## config.mk

```make
export PLATFORM = asap7
export DESIGN_NAME = usbt_parse_fifo_arb
export DESIGN_NICKNAME = d
export VERILOG_FILES = /design/src/rtl/usbt_parse_fifo_arb.sv
export SDC_FILE = /design/constraint.sdc
export NUM_CORES = 1
export LEC_CHECK = 0
export BUFFER_PORTS_ARGS = -buffer_cell BUFx2_ASAP7_75t_R
export CORE_ASPECT_RATIO = 0.8
export CORE_MARGIN = 1
export CORE_UTILIZATION = 53
export CORNER = BC
export DETAILED_ROUTE_END_ITERATION = 12
export GPL_ROUTABILITY_DRIVEN = 0
export PLACE_DENSITY_LB_ADDON = 0.25
export SLEW_MARGIN = 20
export SYNTH_ARGS = -nofsm -noshare
export SYNTH_HDL_FRONTEND = slang
export SYNTH_SLANG_ARGS = --single-unit
```

## constraint.sdc

```tcl
# times in ps, capacitances in fF
create_clock -name clk -period 320 [get_ports clk]
set_input_delay 32 -clock clk [delete_from_list [all_inputs] [get_ports clk]]
set_output_delay 32 -clock clk [all_outputs]
set_load 0.5 [all_outputs]
```

## src/rtl/usbt_parse_fifo_arb.sv

```systemverilog
// usbt_parse_fifo_arb: packet-atomic round-robin drain of several parse FIFOs
// into one registered entry stream, with a mid-packet stall watchdog.
module usbt_parse_fifo_arb #(
    parameter int unsigned NUM_SRC     = 2,
    parameter int unsigned WIDTH       = 43,
    parameter int unsigned STALL_WIDTH = 16,
    parameter int unsigned CNT_WIDTH   = 16
) (
    input  logic                         clk,
    input  logic                         reset_n,
    input  logic                         enable,
    input  logic [STALL_WIDTH-1:0]       stall_limit,
    input  logic                         stall_err_clr,
    input  logic [NUM_SRC-1:0]           src_ready,
    input  logic [NUM_SRC*WIDTH-1:0]     src_data,
    output logic [NUM_SRC-1:0]           src_read,
    output logic                         out_valid,
    input  logic                         out_ready,
    output logic [WIDTH-1:0]             out_data,
    output logic [1:0]                   out_src,
    output logic                         busy,
    output logic                         stall_err,
    output logic [1:0]                   stall_src,
    output logic [NUM_SRC*CNT_WIDTH-1:0] pkt_cnt
);

    localparam int unsigned IDX_W = 2;
    localparam int unsigned SUM_W = 3;

    typedef enum logic {
        IDLE   = 1'b0,
        ACTIVE = 1'b1
    } state_t;

    state_t                 state;
    state_t                 state_next;
    logic [IDX_W-1:0]       grant;
    logic [IDX_W-1:0]       grant_next;
    logic [IDX_W-1:0]       last_grant;
    logic [IDX_W-1:0]       last_grant_next;
    logic [STALL_WIDTH-1:0] stall_timer;
    logic [STALL_WIDTH-1:0] stall_timer_next;

    logic                   ready_sel;
    logic [WIDTH-1:0]       data_sel;
    logic                   found;
    logic [IDX_W-1:0]       pick;
    logic [SUM_W-1:0]       cand;
    logic                   cand_ready;
    logic                   stall_fire;
    logic                   pop;
    logic                   eop_pop;

    // Head entry and ready flag of the currently granted source
    always_comb begin
        ready_sel = 1'b0;
        data_sel  = '0;
        for (int unsigned i = 0; i < NUM_SRC; i++) begin
            if (grant == IDX_W'(i)) begin
                ready_sel = src_ready[i];
                data_sel  = src_data[i*WIDTH +: WIDTH];
            end
        end
    end

    // Round-robin search starting one past the last granted source
    always_comb begin
        found      = 1'b0;
        pick       = last_grant;
        cand       = '0;
        cand_ready = 1'b0;
        for (int unsigned i = 1; i <= NUM_SRC; i++) begin
            cand = SUM_W'(last_grant) + SUM_W'(i);
            if (cand >= SUM_W'(NUM_SRC)) begin
                cand = cand - SUM_W'(NUM_SRC);
            end
            cand_ready = 1'b0;
            for (int unsigned j = 0; j < NUM_SRC; j++) begin
                if (cand == SUM_W'(j)) begin
                    cand_ready = src_ready[j];
                end
            end
            if (!found && cand_ready) begin
                found = 1'b1;
                pick  = IDX_W'(cand);
            end
        end
    end

    // Pop / stall decisions; a firing stall suppresses any pop that cycle
    always_comb begin
        stall_fire = (state == ACTIVE) && (stall_limit != '0) && (stall_timer >= stall_limit);
        pop        = (state == ACTIVE) && !stall_fire && ready_sel && (!out_valid || out_ready);
        eop_pop    = pop && data_sel[WIDTH-1];
    end

    // One-hot pop strobe toward the granted FIFO
    always_comb begin
        src_read = '0;
        for (int unsigned i = 0; i < NUM_SRC; i++) begin
            src_read[i] = pop && (grant == IDX_W'(i));
        end
    end

    // FSM state and arbitration registers
    always_ff @(posedge clk or negedge reset_n) begin
        if (!reset_n) begin
            state       <= IDLE;
            grant       <= '0;
            last_grant  <= IDX_W'(NUM_SRC - 1);
            stall_timer <= '0;
        end else begin
            state       <= state_next;
            grant       <= grant_next;
            last_grant  <= last_grant_next;
            stall_timer <= stall_timer_next;
        end
    end

    // FSM next-state: grant in IDLE, hold the packet in ACTIVE until EOP or stall
    always_comb begin
        state_next       = state;
        grant_next       = grant;
        last_grant_next  = last_grant;
        stall_timer_next = stall_timer;
        case (state)
            IDLE: begin
                stall_timer_next = '0;
                if (enable && found) begin
                    grant_next = pick;
                    state_next = ACTIVE;
                end
            end
            ACTIVE: begin
                if (pop) begin
                    stall_timer_next = '0;
                end else if (!ready_sel) begin
                    stall_timer_next = stall_timer + STALL_WIDTH'(1);
                end
                if (eop_pop || stall_fire) begin
                    state_next       = IDLE;
                    last_grant_next  = grant;
                    stall_timer_next = '0;
                end
            end
            default: begin
                state_next = IDLE;
            end
        endcase
    end

    assign busy = (state == ACTIVE);

    // Registered output entry; holds while downstream backpressures
    always_ff @(posedge clk or negedge reset_n) begin
        if (!reset_n) begin
            out_valid <= 1'b0;
            out_data  <= '0;
            out_src   <= '0;
        end else if (pop) begin
            out_valid <= 1'b1;
            out_data  <= data_sel;
            out_src   <= grant;
        end else if (out_valid && out_ready) begin
            out_valid <= 1'b0;
        end
    end

    // Sticky stall flag; clear wins over a simultaneous new stall
    always_ff @(posedge clk or negedge reset_n) begin
        if (!reset_n) begin
            stall_err <= 1'b0;
            stall_src <= '0;
        end else if (stall_err_clr) begin
            stall_err <= 1'b0;
            stall_src <= '0;
        end else if (stall_fire) begin
            stall_err <= 1'b1;
            if (!stall_err) begin
                stall_src <= grant;
            end
        end
    end

    // Per-source count of forwarded EOP entries, wrapping
    always_ff @(posedge clk or negedge reset_n) begin
        if (!reset_n) begin
            pkt_cnt <= '0;
        end else begin
            for (int unsigned i = 0; i < NUM_SRC; i++) begin
                if (eop_pop && (grant == IDX_W'(i))) begin
                    pkt_cnt[i*CNT_WIDTH +: CNT_WIDTH] <= pkt_cnt[i*CNT_WIDTH +: CNT_WIDTH] + CNT_WIDTH'(1);
                end
            end
        end
    end

endmodule

```

## asap7_excerpts/config.mk

```make
# Excerpt of asap7/config.mk
# A value set with ?= is a default, which the design's own settings replace.
export DONT_USE_CELLS          = *x1p*_ASAP7* *xp*_ASAP7*
export DONT_USE_CELLS          += SDF* ICG*
export IO_PLACER_H             ?= M4
export IO_PLACER_V             ?= M5
export PLACE_DENSITY ?= 0.60
export MIN_ROUTING_LAYER       ?= M2
export MIN_CLK_ROUTING_LAYER   ?= M4
export MAX_ROUTING_LAYER       ?= M7
```

## asap7_excerpts/tech.lef

```lef
# Excerpt of asap7/lef/asap7_tech_1x_201209.lef
LAYER M2
  TYPE ROUTING ;
  DIRECTION HORIZONTAL ;
  WIDTH 0.018 ;
  PITCH 0.045 0.036 ;
END M2
LAYER M3
  TYPE ROUTING ;
  DIRECTION VERTICAL ;
  PITCH 0.036 ;
  WIDTH 0.018 ;
END M3
LAYER M4
  TYPE ROUTING ;
  DIRECTION HORIZONTAL ;
  PITCH 0.048 ;
  WIDTH 0.024 ;
END M4
LAYER M5
  TYPE ROUTING ;
  DIRECTION VERTICAL ;
  PITCH 0.048 ;
  WIDTH 0.024 ;
END M5
LAYER M6
  TYPE ROUTING ;
  DIRECTION HORIZONTAL ;
  PITCH 0.064 ;
  WIDTH 0.032 ;
END M6
LAYER M7
  TYPE ROUTING ;
  DIRECTION VERTICAL ;
  PITCH 0.064 ;
  WIDTH 0.032 ;
  TYPE ROUTING ;
  DIRECTION VERTICAL ;
END M7
# Excerpt of asap7/lef/asap7sc7p5t_28_R_1x_220121a.lef
SITE asap7sc7p5t
  CLASS CORE ;
  SIZE 0.054 BY 0.270 ;
END asap7sc7p5t
```

## asap7_excerpts/setRC.tcl

```tcl
# Excerpt of asap7/setRC.tcl
# Resistance in kohm and capacitance in fF, per um of wire. Final timing uses extracted values instead.
set_layer_rc -layer M2 -resistance 4.62311E-02 -capacitance 1.84542E-01
set_layer_rc -layer M3 -resistance 3.63251E-02 -capacitance 1.53955E-01
set_layer_rc -layer M4 -resistance 2.03083E-02 -capacitance 1.89434E-01
set_layer_rc -layer M5 -resistance 1.93005E-02 -capacitance 1.71593E-01
set_layer_rc -layer M6 -resistance 1.18619E-02 -capacitance 1.76146E-01
set_layer_rc -layer M7 -resistance 1.25311E-02 -capacitance 1.47030E-01
set_wire_rc -signal -resistance 3.23151E-02 -capacitance 1.73323E-01
set_wire_rc -clock -resistance 5.13971E-02 -capacitance 1.44549E-01
```

## asap7_excerpts/cells.lib

```liberty
/* An excerpt, not the whole library; the values are those that the flow read. It holds, for a
   selection of cell families, the type with the most total area after synthesis of run 1. It also
   covers part of the worst setup path after synthesis of run 1. Delay tables are given for some
   arcs of that path, cut to the rows and columns near its slews and loads. Of an arc's conditions,
   only those that set its delay on the path are kept. Units and nominal conditions, the same in
   each file, are given once. Other cells, attributes and tables are omitted. */
/* asap7/lib/NLDM/asap7sc7p5t_AO_RVT_FF_nldm_211120.lib.gz */
library (asap7sc7p5t_AO_RVT_FF_nldm_211120) {
  delay_model : table_lookup;
  capacitive_load_unit (1,ff);
  leakage_power_unit : "1pW";
  time_unit : "1ps";
  voltage_unit : "1V";
  nom_temperature : 0;
  nom_voltage : 0.77;
  operating_conditions (PVT_0P77V_0C) {
    process : 1;
    temperature : 0;
    voltage : 0.77;
  }
  lu_table_template (delay_template_7x7_x1) {
    variable_1 : input_net_transition;
    variable_2 : total_output_net_capacitance;
  }
  cell (AOI211x1_ASAP7_75t_R) {
    area : 0.17496;
    pin (Y) {
      direction : output;
      function : "(!A1 * !B * !C) + (!A2 * !B * !C)";
      timing () {
        related_pin : "B";
        timing_sense : negative_unate;
        timing_type : combinational;
        when : "(!A1 * A2 * !C)";
        cell_rise (delay_template_7x7_x1) {
          index_1 ("10, 20, 40");
          index_2 ("0.72, 1.44");
          values ( \
            "10.4852, 13.2972", \
            "12.3582, 15.5187", \
            "15.0348, 18.7888" \
          );
        }
      }
    }
    pin (A1) {
      direction : input;
      capacitance : 0.91577;
    }
    pin (A2) {
      direction : input;
      capacitance : 0.997;
    }
    pin (B) {
      direction : input;
      capacitance : 0.975073;
    }
    pin (C) {
      direction : input;
      capacitance : 1.05968;
    }
  }
  cell (AOI221x1_ASAP7_75t_R) {
    area : 0.20412;
    leakage_power () {
      value : 61.2019;
    }
    pin (Y) {
      direction : output;
      function : "(!A1 * !B1 * !C) + (!A1 * !B2 * !C) + (!A2 * !B1 * !C) + (!A2 * !B2 * !C)";
    }
    pin (A1) {
      direction : input;
      capacitance : 0.975663;
    }
    pin (A2) {
      direction : input;
      capacitance : 0.929709;
    }
    pin (B1) {
      direction : input;
      capacitance : 0.978058;
    }
    pin (B2) {
      direction : input;
      capacitance : 0.937198;
    }
    pin (C) {
      direction : input;
      capacitance : 0.953341;
    }
  }
}
/* asap7/lib/NLDM/asap7sc7p5t_INVBUF_RVT_FF_nldm_220122.lib.gz */
library (asap7sc7p5t_INVBUF_RVT_FF_nldm_211120) {
  lu_table_template (delay_template_7x7_x1) {
    variable_1 : input_net_transition;
    variable_2 : total_output_net_capacitance;
  }
  cell (BUFx3_ASAP7_75t_R) {
    area : 0.08748;
    pin (Y) {
      direction : output;
      function : "A";
      timing () {
        related_pin : "A";
        timing_sense : positive_unate;
        timing_type : combinational;
        cell_rise (delay_template_7x7_x1) {
          index_1 ("5, 10");
          index_2 ("5.76, 11.52, 23.04");
          values ( \
            "16.1685, 21.4832, 31.7658", \
            "17.6644, 22.9715, 33.2555" \
          );
        }
      }
    }
    pin (A) {
      direction : input;
      capacitance : 0.693513;
    }
  }
  cell (INVx1_ASAP7_75t_R) {
    area : 0.04374;
    leakage_power () {
      value : 32.6162;
    }
    pin (Y) {
      direction : output;
      function : "!A";
    }
    pin (A) {
      direction : input;
      capacitance : 0.683716;
    }
  }
}
/* asap7/lib/NLDM/asap7sc7p5t_SIMPLE_RVT_FF_nldm_211120.lib.gz */
library (asap7sc7p5t_SIMPLE_RVT_FF_nldm_250407) {
  lu_table_template (delay_template_7x7) {
    variable_1 : input_net_transition;
    variable_2 : total_output_net_capacitance;
  }
  cell (NOR2x1_ASAP7_75t_R) {
    area : 0.08748;
    pin (Y) {
      direction : output;
      function : "(!A * !B)";
      timing () {
        related_pin : "A";
        timing_sense : negative_unate;
        timing_type : combinational;
        cell_fall (delay_template_7x7) {
          index_1 ("5, 10, 20");
          index_2 ("0.72, 1.44, 2.88");
          values ( \
            "6.96654, 8.75091, 12.1944", \
            "8.47459, 10.2766, 13.7406", \
            "10.7685, 13.0528, 16.8839" \
          );
        }
      }
    }
    pin (A) {
      direction : input;
      capacitance : 1.08944;
    }
    pin (B) {
      direction : input;
      capacitance : 1.10419;
    }
  }
  cell (OR3x1_ASAP7_75t_R) {
    area : 0.08748;
    pin (Y) {
      direction : output;
      function : "(A) + (B) + (C)";
      timing () {
        related_pin : "B";
        timing_sense : positive_unate;
        timing_type : combinational;
        cell_rise (delay_template_7x7) {
          index_1 ("10, 20, 40");
          index_2 ("0.72, 1.44");
          values ( \
            "11.9354, 14.0183", \
            "14.0867, 16.209", \
            "16.8454, 18.9615" \
          );
        }
      }
    }
    pin (A) {
      direction : input;
      capacitance : 0.653695;
    }
    pin (B) {
      direction : input;
      capacitance : 0.613187;
    }
    pin (C) {
      direction : input;
      capacitance : 0.646268;
    }
  }
  cell (XNOR2x2_ASAP7_75t_R) {
    area : 0.16038;
    cell_leakage_power : 154.365;
    leakage_power () {
      value : 154.365;
    }
    pin (Y) {
      direction : output;
      function : "(A * B) + (!A * !B)";
      timing () {
        related_pin : "A";
        timing_sense : negative_unate;
        timing_type : combinational;
        when : "!B";
        cell_fall (delay_template_7x7) {
          index_1 ("20, 40");
          index_2 ("1.44, 2.88");
          values ( \
            "28.2334, 30.7988", \
            "31.4746, 34.0404" \
          );
        }
      }
    }
    pin (A) {
      direction : input;
      capacitance : 1.08224;
    }
    pin (B) {
      direction : input;
      capacitance : 1.01434;
    }
  }
}
/* asap7/lib/NLDM/asap7sc7p5t_SEQ_RVT_FF_nldm_220123.lib */
library (asap7sc7p5t_SEQ_RVT_FF_nldm_220123) {
  lu_table_template (delay_template_7x7) {
    variable_1 : input_net_transition;
    variable_2 : total_output_net_capacitance;
  }
  cell (DFFASRHQNx1_ASAP7_75t_R) {
    area : 0.37908;
    leakage_power () {
      value : 190.671;
    }
    pin (QN) {
      direction : output;
      function : "IQN";
      timing () {
        related_pin : "CLK";
        timing_sense : non_unate;
        timing_type : rising_edge;
        cell_rise (delay_template_7x7) {
          index_1 ("5, 10");
          index_2 ("2.88, 5.76");
          values ( \
            "46.3054, 55.9834", \
            "47.8334, 57.5094" \
          );
        }
      }
    }
    pin (CLK) {
      direction : input;
      capacitance : 0.503152;
    }
    pin (D) {
      direction : input;
      capacitance : 0.623429;
    }
    pin (RESETN) {
      direction : input;
      capacitance : 0.802909;
    }
    pin (SETN) {
      direction : input;
      capacitance : 1.16446;
    }
    ff (IQN,IQNN) {
      clear : "!SETN";
      clocked_on : "CLK";
      next_state : "!D";
      preset : "!RESETN";
    }
  }
}
```

# After elaboration in Yosys (flattened, before gate mapping)
# Index checks and enable logic that the tools add are counted.
[word_totals]
register_bits = 102
out_inout_bits = 84
word_cells = 82
[op_classes]
add_sub_neg = 7
order_cmp = 3
n_eq_ne = 5
muxes = 28
bitwise_logic = 1
n_reduce_logical = 27
[op_table]
columns = ["cell", "count"]
rows = [
  ["2-to-1 mux 43 bit", 2],
  ["adder 16 x 1 -> 16 bit, second input constant", 3],
  ["2-to-1 mux 16 bit", 3],
  ["one-hot mux 16 bit (2 select lines)", 1],
  ["greater-or-equal comparator 16 bit", 1],
  ["nonzero test 16 bit", 1],
  ["2-to-1 mux 1 bit", 14],
  ["logical AND 1 bit", 13],
  ["2-to-1 mux 2 bit", 5],
  ["== test 3 x 1 -> 1 bit, second input constant", 2],
  ["greater-or-equal comparator 3 x 2 -> 1 bit, second input constant", 2],
  ["logical NOT 3 bit", 2],
  ["2-to-1 mux 3 bit", 2],
  ["AND reduction 2 bit", 3],
  ["subtractor 3 x 2 -> 3 bit, second input constant", 2],
  ["inequality test 4 x 2 -> 1 bit, second input constant", 1],
  ["nonzero test 2 bit", 2],
  ["adder 2 x 1 -> 3 bit, second input constant", 1],
  ["adder 2 x 2 -> 3 bit, second input constant", 1],
  ["logical NOT 1 bit", 3],
  ["== test 2 x 1 -> 1 bit, second input constant", 1],
  ["logical NOT 2 bit", 1],
  ["logical OR 1 bit", 2],
  ["inequality test 2 bit, second input constant", 1],
  ["2 further kinds", 2],
]

# Longest topological paths before layout
# Gate-level depths: netlist of run 1.
[depth]
depth_word = 13
depth_mapped = 10
ltp_nobuf = 7

# Worst setup path after synthesis of run 1
# No wires, ideal clock.
[synth_timing]
path_kind = "register to output"
startpoint = "register stall_timer[14]"
endpoint = "output src_read[1]"
arrival_time_ps = 216.9
required_time_ps = 288.0
setup_slack_ps = 71.1
path_stages_with_launch = 9
cell_sequence = "DFFASRHQNx1 XNOR2x2 OR5x1 OR5x1 AOI211x1 OR3x1 BUFx3 BUFx4f NOR2x1"
[synth_between]
elab_chain_len = 7
[synth_rtl]
columns = ["element", "line", "source"]
rows = [
  ["start, declared", "41", "logic [STALL_WIDTH-1:0] stall_timer;"],
  ["start signal, assigned", "116", "stall_timer <= stall_timer_next;"],
  ["greater-or-equal comparator 16 bit", "92", "stall_fire = (state == ACTIVE) && (stall_limit != '0) && (stall_timer >= stall_limit);"],
  ["logical AND 1 bit", "92", ""],
  ["logical NOT 1 bit", "93", "pop = (state == ACTIVE) && !stall_fire && ready_sel && (!out_valid || out_ready);"],
  ["logical AND 1 bit (3 in series)", "93", ""],
  ["logical AND 1 bit", "101", "src_read[i] = pop && (grant == IDX_W'(i));"],
  ["end, declared", "16", "output logic [NUM_SRC-1:0] src_read,"],
]
# Every way passes these cells.

# Worst setup path in the final report of run 1
[layout_timing]
startpoint = "register stall_timer[14]"
endpoint = "output src_read[0]"
# The elaborated chain is that of the path after synthesis.

# The excerpt's cells in the synthesized netlist of run 1
[synth_cell_usage]
columns = ["lib_cell", "count", "area_um2"]
rows = [
  ["DFFASRHQNx1", 102, 38.666],
  ["AOI221x1", 42, 8.573],
  ["INVx1", 87, 3.805],
  ["XNOR2x2", 22, 3.528],
  ["OR3x1", 29, 2.537],
  ["NOR2x1", 9, 0.787],
  ["AOI211x1", 3, 0.525],
  ["BUFx3", 5, 0.437],
  ["other types (24)", 219, 23.911],
  ["all cells", 518, 82.771],
]

# Cell delays on the worst setup path before layout of run 1
# No wires, ideal clock.
[synth_path_start]
path_kind = "register to output"
launch_clock_arrival_ps = 0.0
[synth_path_arcs]
columns = ["lib_cell", "pins", "edge_in_out", "in_slew_ps", "fanout", "load_fF", "cell_delay_ps"]
rows = [
  ["DFFASRHQNx1", "CLK to QN", "rise to rise", 0.0, 5, 4.02, 48.6],
  ["XNOR2x2", "A to Y", "rise to fall", 33.9, 2, 1.22, 30.1],
  ["OR5x1", "A to Y", "fall to fall", 8.5, 2, 1.20, 27.6],
  ["OR5x1", "A to Y", "fall to fall", 14.0, 2, 1.88, 31.6],
  ["AOI211x1", "B to Y", "fall to rise", 17.5, 2, 1.20, 14.0],
  ["OR3x1", "B to Y", "rise to rise", 21.2, 1, 0.69, 14.2],
  ["BUFx3", "A to Y", "rise to rise", 7.2, 9, 8.53, 19.4],
  ["BUFx4f", "A to Y", "rise to rise", 20.1, 10, 9.92, 21.8],
  ["NOR2x1", "A to Y", "rise to fall", 18.1, 1, 0.50, 9.7],
]
[synth_path_end]
arrival_time_ps = 216.9
required_time_ps = 288.0
setup_slack_ps = 71.1

==> results of run 1 <==
[metrics by stage]
stage	hold WS (ps)	instances	setup slack [ps]	utilization (%)	area [sq um]
finish	3.36	984	14.8	72.0	111
CTS	4.45	983	9.47	71.9	111
detailed placement	39.4	879	33.2	66.4	102
floorplan	6.21	619	71.1	-	87.2
global route	2.26	984	1.43	72.0	111
global placement	39.1	879	38.8	66.4	102
[kinds of logic (layout without fill, tap and decap cells)]
| logic type | after synthesis | count (layout) |
|---|---|---|
| other | 1 | 102 |
| xor gates and xnor gates | 41 | 41 |
| adders and majority gates | 2 | 2 |
| and+or+nand+nor | 125 | 125 |
| AOI/OAI and AO/OA | 133 | 133 |
| buffers and inverters | 114 | 397 |
| DFF | 102 | 102 |
[power by group]
group	switching [W]	internal [W]	total, W
logic	0.000226	0.000251	0.000477
clock network	0.000155	0.000151	0.000306
registers	0.0000937	0.000523	0.000617
[per-layer routing]
layer / vias to the layer above / global-route usage, % / share of wire [%]
M1: 2428 / - / -
M2: 3669 / 26.7 / 36
M3: 528 / 21.2 / 47
M4: 98 / 3.91 / 13
M5: 0 / 3.58 / 4.4
M6: 0 / 0 / 0
M7: - / 0 / 0
[what timing repair did]
item,in CTS,in global routing
hold buffers,89,0
setup buffers,0,1
hold endpoints to repair,75,0
endpoints found under the setup margin,0,1
[flip-flops by register name, indices dropped and copies added (netlist names)]
signal and flops:
out_data 43, pkt_cnt 32, stall_timer 16, grant 2, last_grant 2, out_src 2
stall_src 2, busy 1, out_valid 1, stall_err 1
[Yosys cell counts (2+ instances only)]
cell type	count	area (sq um)
XNOR2x1	15	2.62
XOR2x2	4	0.642
AOI221x1	42	8.57
OA211x2	5	0.583
OA22x2	3	0.437
NAND2x1	13	1.14
OA21x2	7	0.714
AOI21x1	47	5.48
AO21x1	12	1.05
NOR2x1	9	0.787
BUFx3	5	0.437
MAJx2	2	0.262
AND2x2	18	1.57
BUFx4f	5	0.583
OR5x1	12	1.40
OAI21x1	11	1.28
OR3x1	29	2.54
DFFASRHQNx1	102	38.7
XNOR2x2	22	3.53
INVx1	87	3.81
AND3x1	15	1.31
AOI211x1	3	0.525
BUFx6f	2	0.292
OR4x1	21	2.14
OR2x2	6	0.525
BUFx2	15	1.09
[area by class of cell]
type / count / area (sq um) / share of cell area [%]
clock buffers: 14 / 1.87 / 1.68
multi-input cells: 301 / 37.9 / 34.1
well taps: 82 / 2.39 / 2.15
tie cells: 102 / 4.46 / 4.02
repair buffers: 295 / 21.8 / 19.7
flip-flops and latches: 102 / 38.7 / 34.8
inverters: 87 / 3.81 / 3.43
clock inverters: 1 / 0.102 / 0.0920
[critical path: cells and delay by family (launching register included)]
family,cells,cell delay [ps]
compound gates,1,15
xor+xnor,1,32
buf+inv,1,17
flops,1,57
simple gates,4,102
[how the worst max path moves through the flow]
stage / to / slack [ps] / cells past startpoint
after floorplan: src_read[1] / 71 / 8
after global placement: pkt_cnt[31] / 39 / 8
after detailed placement: pkt_cnt[24] / 33 / 8
after CTS: src_read[0] / 9 / 7
after global routing: src_read[0] / 1 / 7
final: src_read[0] / 15 / 7
==> impl_metrics.yaml, run 1 <==
sta:
  slew_headroom_pct: 59.6
  clock.fmax_mhz: 3280
  period_minus_slack_ps: 305
  fin_setup_tns_ps: 0
  finalHoldViolCount: 0
  finClkSkew_ps: 3.48
  finalCritPeriodShare_pct: 95.4
  maxSlewViolCount: 0
  rsz0062_at_grt: "false"
  setup_viol: 0
  tightest_slew_ps: 129
outcome:
  outcome: "completed"
routing:
  vias: 6723
  detail_route.wl_per_cell_um: 1.97
  firstDrtPassIters: 4
  drc: 0
  routed_wl_mm: 1.94
  m3_length_um: 918
  antenna_left: 0
  wl_m4_um: 244
  first_iter_violations: 137
  wl_m2_um: 690
  viasPerCell: 6.83
logic_synthesis:
  yosys.area_share.simple_pct: 14.1
  synth_comb_area_leader: "compound AO/OA/AOI/OAI gates"
  ys_seq_area_share_pct: 46.7
  synth_ff_type: "DFFASRHQNx1"
  async_reset_ff_share_pct: 100
  yosysUniqueCellTypes: 32
  syn_inst: 518
  yosys_warnings: 1
  syn_area_sq_um: 82.8
  synth_compound_area_share_pct: 23.1
  synth_fa_ha_area_share_pct: 0.317
  syn_area_per_cell_sq_um: 0.160
  synthXorXnorAreaFrac_pct: 8.21
  ys_ff_latch: 102
flow_run:
  cap_viol_max_count: 0
layout:
  area_growth_pct: 34.1
  drive_gt1_share_pct: 42.2
  final_cell_mix: "BUFx2 (282), DFFASRHQNx1 (102), TIEHIx1 (102)"
  num_antenna_cells: 0
  finish.net_count: 1007
  fillCellCount: 762
  final_common_cell: "BUFx2"
floorplan:
  coreArea_sq_um: 154
  rows: 41
  start_util_pct: 53.7
  fp.dieH_um: 13.2
  dieArea_sq_um: 210
  io_pins: 193
  die_width_um: 16.0
clock_tree:
  post_cts_resized: 0
  clk_latency_ps: 49
  cts_root_buffer: "BUFx4"
  ctsHtreeMaxLevel: 3
  cts.path.max_buffers: 2
  cts.sinks: 102
  cts_made_buffers: 9
  cts_tree: "built"
  cts.clk_slew.worst_paths_ps: 21
power_and_ir_drop:
  leakagePower_nw: 58.1
  total_power_w: 0.00140
  peakVddDrop_mv: 5.30
  power.density_nw_per_um2: 12600
critical_path:
  critPathMaxStageDelay_ps: 57
  critical_path.max_fanout: 6
  rrSetupSlack_ps: 19
  crit_start: "stall_timer[14]"
  start_kind: "flip-flop"
  worst_path_most_repeated_cell: "OR5x1"
  cpMaxStageDelayCell: "DFFASRHQNx1"
  worst_ep_arrival_time_ps: 273
  cp_cell_sequence: "XNOR2x2 -> OR5x1 -> OR5x1 -> AOI211x1 -> OR3x2 -> NOR2x1 -> BUFx2"
  crit_type: "flip-flop to primary output"
  r2r_end: "out_data[27]"
  cp-end-kind: "primary output"
  required_ps: 288
  rr_worst_depth: 9
  timing.rr.start: "stall_timer[14]"
global_routing:
  grt_max_degree: 43
  grt_pass1_vias: 6170
  grt_pass1_wl_mm: 3.11
  grtUsageTotal_pct: 11.2
  grt_overflow: 0
placement:
  portBuffers: 192
  hpwl_mm: 1.40
worst_hold_path:
  hp-class: "input pin to async pin"
Power figures use the tool's default switching activity.
==> run 2, diff against run 1 <==
--- a/config.mk
+++ b/config.mk
@@ -12,7 +12,7 @@
 export CORNER = BC
 export DETAILED_ROUTE_END_ITERATION = 12
 export GPL_ROUTABILITY_DRIVEN = 0
-export PLACE_DENSITY_LB_ADDON = 0.25
+export PLACE_DENSITY = 0.8
 export SLEW_MARGIN = 20
 export SYNTH_ARGS = -nofsm -noshare
 export SYNTH_HDL_FRONTEND = slang
==> impl_metrics.yaml, run 2 (synthesized netlist as in run 1, its figures left out) <==
clock_tree:
  cts_root_buffer: "BUFx4"
  cts.sinks: 102
  clk_latency_ps: 50
  ctsHtreeMaxLevel: 3
  cts.clk_slew.worst_paths_ps: 22
  cts_tree: "built"
  post_cts_resized: 0
  cts_made_buffers: 9
  cts.path.max_buffers: 2
critical_path:
  required_ps: 288
  r2r_end: "out_data[10]"
  worst_path_most_repeated_cell: "OR5x1"
  critical_path.max_fanout: 7
  cp_cell_sequence: "XNOR2x2 -> OR5x1 -> OR5x1 -> AOI211x1 -> OR3x2 -> NOR2x1 -> BUFx2"
  rrSetupSlack_ps: 18
  rr_worst_depth: 9
  crit_type: "flip-flop to primary output"
  cpMaxStageDelayCell: "DFFASRHQNx1"
  worst_ep_arrival_time_ps: 278
  timing.rr.start: "stall_timer[15]"
  start_kind: "flip-flop"
  cp-end-kind: "primary output"
  critPathMaxStageDelay_ps: 52
sta:
  finalCritPeriodShare_pct: 96.9
  tightest_slew_ps: 164
  finalHoldViolCount: 0
  timing.final.ws_setup_ps: 9.94
  slew_headroom_pct: 48.7
  finClkSkew_ps: 3.72
  rsz0062_at_grt: "false"
  clock.fmax_mhz: 3230
  hold_ws_ps: 6.11
  setup_viol: 0
  period_minus_slack_ps: 310
  maxSlewViolCount: 0
  fin_setup_tns_ps: 0
layout:
  regArea_sq_um: 38.7
  drive_gt1_share_pct: 42.4
  fillCellCount: 724
  largest_register_ffs: 43
  final_cell_mix: "BUFx2 (281), DFFASRHQNx1 (102), TIEHIx1 (102)"
  num_antenna_cells: 0
  finish.net_count: 1009
  reg.largest.list: "out_data: 43 flops, pkt_cnt: 32 flops, stall_timer: 16 flops"
  fin_area_sq_um: 111
  top_register: "out_data"
  multi_input_area_sq_um: 37.9
  area_growth_pct: 34.3
  final-instance-count-excl-fill: 987
  final_common_cell: "BUFx2"
routing:
  drc: 0
  first_iter_violations: 186
  routed_wl_mm: 1.93
  detail_route.wl_per_cell_um: 1.95
  viasPerCell: 6.69
  antenna_left: 0
  vias: 6606
  firstDrtPassIters: 4
placement:
  placed_cell_area_sq_um: 102
  dp_slack_ps: 31.9
  dp.cells: 876
  hpwl_mm: 1.43
  portBuffers: 192
power_and_ir_drop:
  pwr-share-clk_pct: 21.0
  leakagePower_nw: 58.5
  pwr-share-seq_pct: 44.6
  peakVddDrop_mv: 5.08
  combPwrFrac_pct: 34.4
  switchingPower_w: 0.000480
  swShare_pct: 34.8
  internal_power_w: 0.000901
  power.density_nw_per_um2: 12400
global_routing:
  grt_pass1_vias: 6216
  grt_overflow: 0
  grt_pass1_wl_mm: 3.10
  grt_max_degree: 65
  grtUsageTotal_pct: 11.1
floorplan:
  die_width_um: 16.0
  rows: 41
  fp.dieH_um: 13.2
  start_util_pct: 53.7
  dieArea_sq_um: 210
  coreArea_sq_um: 154
  io_pins: 193
worst_hold_path:
  hp-class: "input pin to flip-flop"
  whs_path_depth: 4
  hp-start: "src_data[17]"
  holdPathEnd: "out_data[17]"
flow_run:
  cap_viol_max_count: 0
outcome:
  outcome: "completed"
## run 2: worst max path at each step
stage / from / to / slack, ps / depth (start not counted)
5_1_grt: stall_timer[15] / src_read[0] / 1 / 7
3_5_place_dp: stall_timer[12] / out_data[10] / 32 / 8
6_report: stall_timer[15] / src_read[0] / 10 / 7
4_1_cts: stall_timer[12] / src_read[0] / 2 / 7
3_3_place_gp: stall_timer[12] / out_data[10] / 35 / 8
2_1_floorplan: stall_timer[14] / src_read[1] / 71 / 8
## run 2: critical path, delay by kind of cell (launching register included)
family	cells	cell delay, ps
DFF	1	52
and+or+nand+nor	4	111
AOI/OAI and AO/OA	1	15
buffers and inverters	1	17
xor gates and xnor gates	1	30
## run 2: per-layer routing
| metal | up-vias | part of all wire, % | routed length (um) | global-route usage (%) |
|---|---|---|---|---|
| M1 | 2435 | - | - | - |
| M7 | - | 0 | 0 | 0 |
| M6 | 0 | 0 | 0 | 0 |
| M5 | 0 | 4.0 | 77 | 3.10 |
| M4 | 91 | 15 | 293 | 4.68 |
| M3 | 539 | 47 | 899 | 21.0 |
| M2 | 3541 | 34 | 655 | 26.2 |
## run 2: per-stage QoR
step	total power [W]	utilization [%]
floorplan	0.000911	-
detailed placement	0.00107	66.3
CTS	0.00138	71.7
global placement	0.00106	66.3
global route	0.00143	72.1
finish	0.00138	72.1
## run 2: repair_timing
action | in CTS | in global routing
hold buffers | 88 | 0
setup buffers | 0 | 7
endpoints found under the setup margin | 0 | 2
hold endpoints to repair | 46 | 0
## run 2: layout make-up
type | count | area share [%]
inverters | 87 | 3.42
clock inverters | 3 | 0.262
tie cells | 102 | 4.01
multi-input cells | 301 | 34.1
clock buffers | 13 | 1.42
repair buffers | 297 | 19.9
well taps | 82 | 2.15
flip-flops and latches | 102 | 34.8
## run 2: power by group through the flow
stage / sequential (W) / combinational (W) / clock, W
6_report: 0.000616 / 0.000476 / 0.000290
5_1_grt: 0.000622 / 0.000501 / 0.000307
4_1_cts: 0.000615 / 0.000473 / 0.000294
3_5_place_dp: 0.000629 / 0.000444 / 0
3_3_place_gp: 0.000625 / 0.000437 / 0
2_1_floorplan: 0.000616 / 0.000295 / 0
==> run 3, diff against run 2 <==
--- a/config.mk
+++ b/config.mk
@@ -6,9 +6,11 @@
 export NUM_CORES = 1
 export LEC_CHECK = 0
 export BUFFER_PORTS_ARGS = -buffer_cell BUFx2_ASAP7_75t_R
+export CELL_PAD_IN_SITES_DETAIL_PLACEMENT = 0
+export CELL_PAD_IN_SITES_GLOBAL_PLACEMENT = 2
 export CORE_ASPECT_RATIO = 0.8
 export CORE_MARGIN = 1
-export CORE_UTILIZATION = 53
+export CORE_UTILIZATION = 35
 export CORNER = BC
 export DETAILED_ROUTE_END_ITERATION = 12
 export GPL_ROUTABILITY_DRIVEN = 0
==> constraint.sdc (replaced) <==
# times in ps, capacitances in fF
create_clock -name clk -period 320 [get_ports clk]
set_input_delay 64 -clock clk [delete_from_list [all_inputs] [get_ports clk]]
set_output_delay 64 -clock clk [all_outputs]
set_load 0.5 [all_outputs]
==> impl_metrics.yaml, run 3 (synthesized netlist as in run 1, its figures left out) <==
sta:
  clock.fmax_mhz: 3150
  finClkSkew_ps: 4.20
  maxSlewViolCount: 0
  finalHoldViolCount: 0
  rsz0062_at_grt: "true"
  tightest_slew_ps: 119
  slew_headroom_pct: 62.7
  finalCritPeriodShare_pct: 99.2
  setup_viol: 0
  period_minus_slack_ps: 317
worst_hold_path:
  hp-class: "input pin to flip-flop"
  hp-start: "out_ready"
critical_path:
  worst_path_most_repeated_cell: "OR5x1"
  start_kind: "flip-flop"
  crit_buf_inv: 1
  critical_path.max_fanout: 3
  cpMaxStageDelayCell: "DFFASRHQNx1"
  cp-end-kind: "primary output"
  worst_ep_arrival_time_ps: 253
  crit_type: "flip-flop to primary output"
  required_ps: 256
  timing.rr.start: "stall_timer[15]"
  critPathMaxStageDelay_ps: 47
  cp_cell_sequence: "XNOR2x2 -> OR5x1 -> OR5x1 -> AOI211x1 -> OR3x2 -> NOR2x1 -> BUFx3"
  cp_top_family: "simple AND/OR/NAND/NOR gates"
  crit_start: "stall_timer[15]"
placement:
  portBuffers: 192
  hpwl_mm: 1.53
  placed_cell_area_sq_um: 103
power_and_ir_drop:
  power.density_nw_per_um2: 12500
  peakVddDrop_mv: 3.84
  leakagePower_nw: 55.2
  total_power_w: 0.00133
routing:
  antenna_left: 0
  drc: 0
  first_iter_violations: 139
  routed_wl_mm: 1.99
  vias: 6230
  wl_m2_um: 819
  top_layer_used: "M5"
  firstDrtPassIters: 2
  viasPerCell: 6.72
  m3_length_um: 844
  wl_m4_um: 249
  detail_route.wl_per_cell_um: 2.15
layout:
  finish.net_count: 931
  top_register: "out_data"
  area_growth_pct: 28.3
  final_common_cell: "BUFx2"
  reg.largest.list: "out_data: 43 flops, pkt_cnt: 32 flops, stall_timer: 16 flops"
  fillCellCount: 1224
  regArea_sq_um: 38.7
  largest_register_ffs: 43
  num_antenna_cells: 0
  final_cell_mix: "BUFx2 (193), DFFASRHQNx1 (102), TIEHIx1 (102)"
  multi_input_area_sq_um: 37.9
  fin_area_sq_um: 106
  drive_gt1_share_pct: 37.2
global_routing:
  grt_max_degree: 47
  grt_pass1_wl_mm: 3.09
  grt_pass1_vias: 5776
  grt_overflow: 0
  grtUsageTotal_pct: 7.96
floorplan:
  fp.dieH_um: 15.8
  die_width_um: 19.2
  coreArea_sq_um: 231
  dieArea_sq_um: 302
  rows: 50
  io_pins: 193
  start_util_pct: 35.8
clock_tree:
  cts_tree: "built"
  cts_made_buffers: 9
  cts.path.max_buffers: 2
  cts_root_buffer: "BUFx4"
  hold_buffers: 0
  cts.sinks: 102
  cts.clk_slew.worst_paths_ps: 23
  ctsHtreeMaxLevel: 3
  clk_latency_ps: 50
outcome:
  outcome: "completed"
flow_run:
  cap_viol_max_count: 0
run 3: cell types whose count changed in the layout (fill, tap and decap cells not counted), moves of 2 or more:
cell / change
BUFx6f: +2
BUFx8: -2
BUFx3: +10
BUFx2: -88
INVx5: -2
run 3: worst reg2reg max path, stage by stage (launching register included):
cell	delay (ps)
DFFASRHQNx1	47
XNOR2x2	28
OR5x1	34
OR5x1	33
AOI211x1	15
OR3x2	20
BUFx3	15
BUFx6f	15
BUFx3	29
AOI221x1	22
AOI21x1	16
run 3: layout make-up:
class / instances / share of cell area [%]
inverter: 87 / 3.60
timing repair buffer: 219 / 15.7
clock inverter: 4 / 0.563
tap: 100 / 2.75
sequential: 102 / 36.4
multi-input combinational: 301 / 35.7
tie: 102 / 4.20
clock buffer: 12 / 1.07
run 3: routing by layer:
metal  up-vias  global-route usage [%]
M7           -                       0
M6           0                       0
M5           0                    2.10
M4          91                    3.50
M3         438                    14.0
M2        3421                    19.7
M1        2280                       -
run 3: path summary, 6_finish.rpt:
path	end	slack [ps]	cells past startpoint
hold reg to reg	out_data[14]	39	1
min in group asynchronous	out_data[25]	20	1
setup reg to reg	out_data[22]	32	10
max in group asynchronous	last_grant[0]	214	2
hold / removal	out_valid	20	2
setup / recovery	src_read[0]	3	7
run 3: repair_timing:
action | CTS | global route
pin swaps | 5 | 7
setup buffers | 8 | 3
endpoints found under the setup margin | 2 | 2
gates resized for setup | 3 | 1
run 3: power by group:
part / internal (W) / switching (W) / total, W
sequential: 0.000523 / 0.0000940 / 0.000617
combinational: 0.000236 / 0.000219 / 0.000454
clock: 0.0000893 / 0.000169 / 0.000258
run 3: stage by stage:
stage | setup WS (ps) | hold WS, ps | setup TNS, ps | utilization [%] | instances
finish | 2.70 | 19.8 | 0 | 45.9 | 927
global route | -6.57 | 15.4 | -12.8 | 45.9 | 927
CTS | -3.05 | 17.6 | -5.90 | 45.8 | 924
detailed placement | 11.6 | 39.4 | 0 | 44.7 | 900
global placement | 15.7 | 39.0 | 0 | 44.7 | 900
floorplan | 26.2 | 37.8 | 0 | - | 619
